==> src/rtl/bcnn_filter_sched.sv <==
// bcnn_filter_sched: replays one binarized 3x3 window against a bank of
// binary filters through a single shared BCNN neuron, collects the 1-bit
// results as their tags leave the latency pipe, and emits one packed vector.
module bcnn_filter_sched #(
  parameter  int N_FILT = 8,
  parameter  int LAT    = 1,
  localparam int FW     = (N_FILT > 1) ? $clog2(N_FILT) : 1
) (
  input  logic              clk_in,
  input  logic              reset_in,
  input  logic              cfg_we,
  input  logic [FW-1:0]     cfg_addr,
  input  logic [8:0]        cfg_weight,
  input  logic [3:0]        cfg_bias,
  input  logic              win_valid,
  output logic              win_ready,
  input  logic [8:0]        win_data,
  output logic              out_valid,
  input  logic              out_ready,
  output logic [N_FILT-1:0] out_vec,
  output logic [8:0]        bc_data,
  output logic [8:0]        bc_weight,
  output logic [3:0]        bc_bias,
  input  logic              bc_result,
  output logic              busy
);

  typedef enum logic [1:0] {IDLE, ISSUE, DRAIN, HOLD} state_t;

  localparam logic [FW-1:0] LAST_F = FW'(N_FILT - 1);
  localparam logic [FW:0]   NUM_F  = (FW+1)'(N_FILT);

  state_t              state_q;
  logic [8:0]          wgt_q  [N_FILT];
  logic [3:0]          bias_q [N_FILT];
  logic [8:0]          win_q;
  logic [FW-1:0]       f_q;
  logic [FW-1:0]       f_d;
  logic [LAT-1:0]      tag_vld_q;
  logic [FW-1:0]       tag_idx_q [LAT];
  logic [N_FILT-1:0]   out_vec_q;
  logic                out_valid_q;
  logic [8:0]          bc_data_q;
  logic [8:0]          bc_weight_q;
  logic [3:0]          bc_bias_q;
  logic                cfg_ok;

  assign f_d       = f_q + FW'(1);
  assign cfg_ok    = cfg_we && (state_q == IDLE) && ({1'b0, cfg_addr} < NUM_F);

  assign win_ready = (state_q == IDLE);
  assign busy      = (state_q != IDLE);
  assign out_valid = out_valid_q;
  assign out_vec   = out_vec_q;
  assign bc_data   = bc_data_q;
  assign bc_weight = bc_weight_q;
  assign bc_bias   = bc_bias_q;

  // Filter register file; only writable while idle so a window in flight
  // always sees one consistent set of weights.
  always_ff @(posedge clk_in or negedge reset_in) begin
    if (!reset_in) begin
      for (int i = 0; i < N_FILT; i++) begin
        wgt_q[i]  <= '0;
        bias_q[i] <= '0;
      end
    end else if (cfg_ok) begin
      wgt_q[cfg_addr]  <= cfg_weight;
      bias_q[cfg_addr] <= cfg_bias;
    end
  end

  // Scheduler FSM: issue one filter per cycle, tag each issue, capture the
  // neuron result when its tag falls out of the pipe, then hold the vector.
  always_ff @(posedge clk_in or negedge reset_in) begin
    if (!reset_in) begin
      state_q     <= IDLE;
      win_q       <= '0;
      f_q         <= '0;
      tag_vld_q   <= '0;
      for (int i = 0; i < LAT; i++) begin
        tag_idx_q[i] <= '0;
      end
      out_vec_q   <= '0;
      out_valid_q <= 1'b0;
      bc_data_q   <= '0;
      bc_weight_q <= '0;
      bc_bias_q   <= '0;
    end else begin
      tag_vld_q[0] <= 1'b0;
      for (int i = 1; i < LAT; i++) begin
        tag_vld_q[i] <= tag_vld_q[i-1];
        tag_idx_q[i] <= tag_idx_q[i-1];
      end
      if (tag_vld_q[LAT-1]) begin
        out_vec_q[tag_idx_q[LAT-1]] <= bc_result;
      end
      case (state_q)
        IDLE: begin
          if (win_valid) begin
            win_q     <= win_data;
            out_vec_q <= '0;
            f_q       <= '0;
            state_q   <= ISSUE;
          end
        end
        ISSUE: begin
          bc_data_q    <= win_q;
          bc_weight_q  <= wgt_q[f_q];
          bc_bias_q    <= bias_q[f_q];
          tag_vld_q[0] <= 1'b1;
          tag_idx_q[0] <= f_q;
          if (f_q == LAST_F) begin
            state_q <= DRAIN;
          end else begin
            f_q <= f_d;
          end
        end
        DRAIN: begin
          if (tag_vld_q == '0) begin
            out_valid_q <= 1'b1;
            state_q     <= HOLD;
          end
        end
        HOLD: begin
          if (out_ready) begin
            out_valid_q <= 1'b0;
            state_q     <= IDLE;
          end
        end
        default: state_q <= IDLE;
      endcase
    end
  end

endmodule

==> config.mk <==
export PLATFORM = ihp-sg13g2
export DESIGN_NAME = bcnn_filter_sched
export DESIGN_NICKNAME = d
export VERILOG_FILES = /design/src/rtl/bcnn_filter_sched.sv
export SDC_FILE = /design/constraint.sdc
export NUM_CORES = 1
export LEC_CHECK = 0
export BUFFER_PORTS_ARGS = -buffer_cell sg13g2_buf_2
export CORE_UTILIZATION = 30
export CTS_CLUSTER_DIAMETER = 200
export CTS_CLUSTER_SIZE = 4
export DETAILED_ROUTE_END_ITERATION = 8
export GPL_TIMING_DRIVEN = 0
export MAX_ROUTING_LAYER = Metal4
export PLACE_DENSITY = 0.5
export SETUP_SLACK_MARGIN = 0.3
export SLEW_MARGIN = 15
export SYNTH_ARGS = -nofsm -noshare
export SYNTH_HDL_FRONTEND = slang
export SYNTH_SLANG_ARGS = --single-unit
==> constraint.sdc <==
create_clock -name clk_in -period 2 [get_ports clk_in]
set_input_delay 0.3 -clock clk_in [delete_from_list [all_inputs] [get_ports clk_in]]
set_output_delay 0.3 -clock clk_in [all_outputs]
set_load 0.02 [all_outputs]
==> run_results.csv <==
group,metric,value,unit
setup_path,slowest_delay,0.22,ns
setup_path,r2r_slack,0.47,ns
die,taps,0,
grt,grt_max_degree,17,
cts,clock_path_buffers,3,
timing,setup_ws,0.470,ns
die,die_area,0.0578,sq mm
cts,cts-root-buf,"buf_8",
setup_path,path_buf_inv,4,
outcome,status,"finished with violations",
setup_path,worst-setup-path-type,"reg2reg",
logic_synthesis,synth_area_per_cell,23.2,sq um
setup_path,end_kind,"flip-flop",
logic_synthesis,syn_area,0.0127,sq mm
timing,hold_slack,0.127,ns
finish,area_growth,19.2,%
power_and_ir_drop,combPwrFrac,25.7,%
power_and_ir_drop,internal_power,0.00993,W
routing,wl_per_cell,39.4,microns
routing,drt-vias-per-instance,6.60,
timing,finalSetupTns,0,ns
timing,worst_slew_pin_slew,0.376,ns
logic_synthesis,ys_seq_area_share,59.2,%
worst_hold_path,min-delay-path-class,"in2reg",
die,die_y,240,microns
finish,layout_common_cells,"dfrbpq_1 (153), mux2_1 (129), buf_1 (76), buf_2 (70), o21ai_1 (70)",
timing,fmax,654,MHz
routing,routed-via-count,4665,
cts,clock-sinks,153,
finish,drive_gt1_share,19.7,%
power_and_ir_drop,p_clk_share,26.4,%
setup_path,required,2.24,ns
power_and_ir_drop,total_leakage_power,1740,nW
die,fp.dieW,240,microns
routing,drtIter0Drc,252,
power_and_ir_drop,swShare,24.0,%
logic_synthesis,yosysWarnings,1,
routing,drt-total-wl,27.9,mm
placement,hpwl,20.5,mm
setup_path,cp_data_arrival_time,1.77,ns
timing,worst_clock_skew,0.00480,ns
timing,setup_violations,0,
die,num_io_pins,64,
finish,final_common_cell,"dfrbpq_1",
cts,cts_tree,"built",
setup_path,slowest_stage,"dfrbpq_1",
flow_run,cap_violations,0,
timing,hold_viol_final,0,
logic_synthesis,syn_inst,546,
routing,remaining_drc_errors,0,
placement,portBuffers,47,
finish,n_antenna_cell,0,
cts,htreeDepth,5,
finish,fin_nets,733,
routing,first_pass_iters,4,
timing,rsz0062_at_grt,"false",
timing,timing.slew.headroom,85.0,%
timing,layout_min_cycle_time,1.53,ns
power_and_ir_drop,peakVddDrop,10.1,mV
placement,pre_cts_ws,0.113,ns
grt,track_usage,8.97,%
power_and_ir_drop,fin_total_pwr,0.0131,W
logic_synthesis,synth.top_cell.area_share,59.2,%
timing,drv_slew,0,
die,rows,53,
logic_synthesis,yosysTopAreaCell,"dfrbpq_1",
outcome,violations,"max-fanout violations",
power_and_ir_drop,p_sw,0.00313,W
grt,gr-total-overflow,0,
grt,grt_pass1_vias,5147,
die,initial_core_util,30.8,%
logic_synthesis,synth.top_cells.by_area,"dfrbpq_1 (59%), mux2_1 (18%), o21ai_1 (5.0%)",
logic_synthesis,ys_seq_elements,153,
logic_synthesis,ys_types,26,
setup_path,start_kind,"flip-flop",
cts,worstSkewPairLatency,0.37,ns
logic_synthesis,syn-num-nets,577,
cts,cts_inserted_buffers,49,
power_and_ir_drop,seqPwrFrac,47.9,%
routing,ant_nets,0,
setup_path,crit_family,"buffers and inverters",
timing,fin_crit_sh,76.5,%
grt,grt_pass1_wl,40.9,mm
power_and_ir_drop,p_per_area,866,mW/mm^2
placement,gp_congestion,0.571,
cts,path_clk_slew,0.03,ns
die,coreArea,0.0411,sq mm
timing,drv_fanout,1,
grt,antenna_found_initial,0,
setup_path,crit_fanout,8,
setup_path,path_cells,"nor2_2 -> buf_8 -> buf_2 -> nand2b_2 -> nor2_2 -> buf_4 -> buf_4 -> mux2_1",
power groups by stage:
stage               clock network [W]  registers [W]  logic [W]
finish                        0.00344        0.00626    0.00336
floorplan                           0        0.00633    0.00215
detailed placement                  0        0.00630    0.00335
CTS                           0.00347        0.00627    0.00339
global placement                    0        0.00628    0.00317
global route                  0.00363        0.00635    0.00366
through the flow:
| step | instance area (sq um) | std cells | util, % |
|---|---|---|---|
| floorplan | 12700 | 546 | - |
| global placement | 13100 | 593 | 31.9 |
| detailed placement | 13500 | 647 | 32.8 |
| CTS | 15100 | 707 | 36.7 |
| global route | 15100 | 707 | 36.7 |
| finish | 15100 | 707 | 36.7 |
timing repair:
item                       4_1_cts  5_1_grt
setup endpoints to repair       56       34
setup buffers                    4        0
resized for setup                9        6
hold buffers                     0        0
pin swaps                        4        0
area by class of cell:
cell class | instances | area [sq um]
inverter | 3 | 16.3
timing repair buffer | 105 | 882
sequential | 153 | 7500
clock inverter | 7 | 38.1
multi-input combinational | 338 | 4620
buffer | 52 | 519
clock buffer | 49 | 1500
fill | 2494 | 26000
flip-flops by register name, indices dropped and copies added (netlist names):
name,cells
bc_bias,4
bc_data,9
bc_weight,9
bias_q,32
f_q,3
out_valid,1
out_vec,8
state_q,2
tag_idx_q,3
tag_vld_q,1
wgt_q,72
win_q,9
metal layers:
layer	part of all wire, %	routed length, microns	vias to the layer above	global-route usage [%]
Metal1	-	-	2371	-
Metal2	50	14100	2252	14.9
Metal3	48	13400	42	11.2
Metal4	1.5	420	0	0.189
Metal5	0	0	-	-
synth_stat cells (all sizes together):
master / instances
a22oi: 4
nand2: 27
and2: 7
o21ai: 70
mux4: 13
a21oi: 3
or2: 1
mux2: 129
dfrbpq: 153
buf: 52
nand3b: 1
nor2b: 5
nand4: 2
a21o: 2
nand3: 8
nor2: 6
nand2b: 55
nor3: 5
inv: 3
worst reg2reg max path, stage delays in order, from the launching register on:
cell and delay [ns]:
dfrbpq_1 0.22, nor2_2 0.12, buf_8 0.10, buf_2 0.14, nand2b_2 0.13, nor2_2 0.18, buf_4 0.17, buf_4 0.17
mux2_1 0.19
cell families after synthesis:
group / after synthesis / share of synthesized area [%]
flops: 153 / 59.2
mux: 142 / 22.4
simple gates: 117 / 8.36
compound gates: 79 / 5.78
buf+inv: 55 / 4.23
worst paths after layout:
check | from | endpoint | cells after the start
setup / recovery | state_q[0] | bias_q[14] | 8
hold / removal | win_data[4] | win_q[4] | 2
setup reg to reg | state_q[0] | bias_q[14] | 8
hold reg to reg | bc_weight[8] | bc_weight[8] | 2
max in group asynchronous | reset_in | wgt_q[16] | 6
min in group asynchronous | reset_in | tag_vld_q | 3
Power figures use the tool's default switching activity.
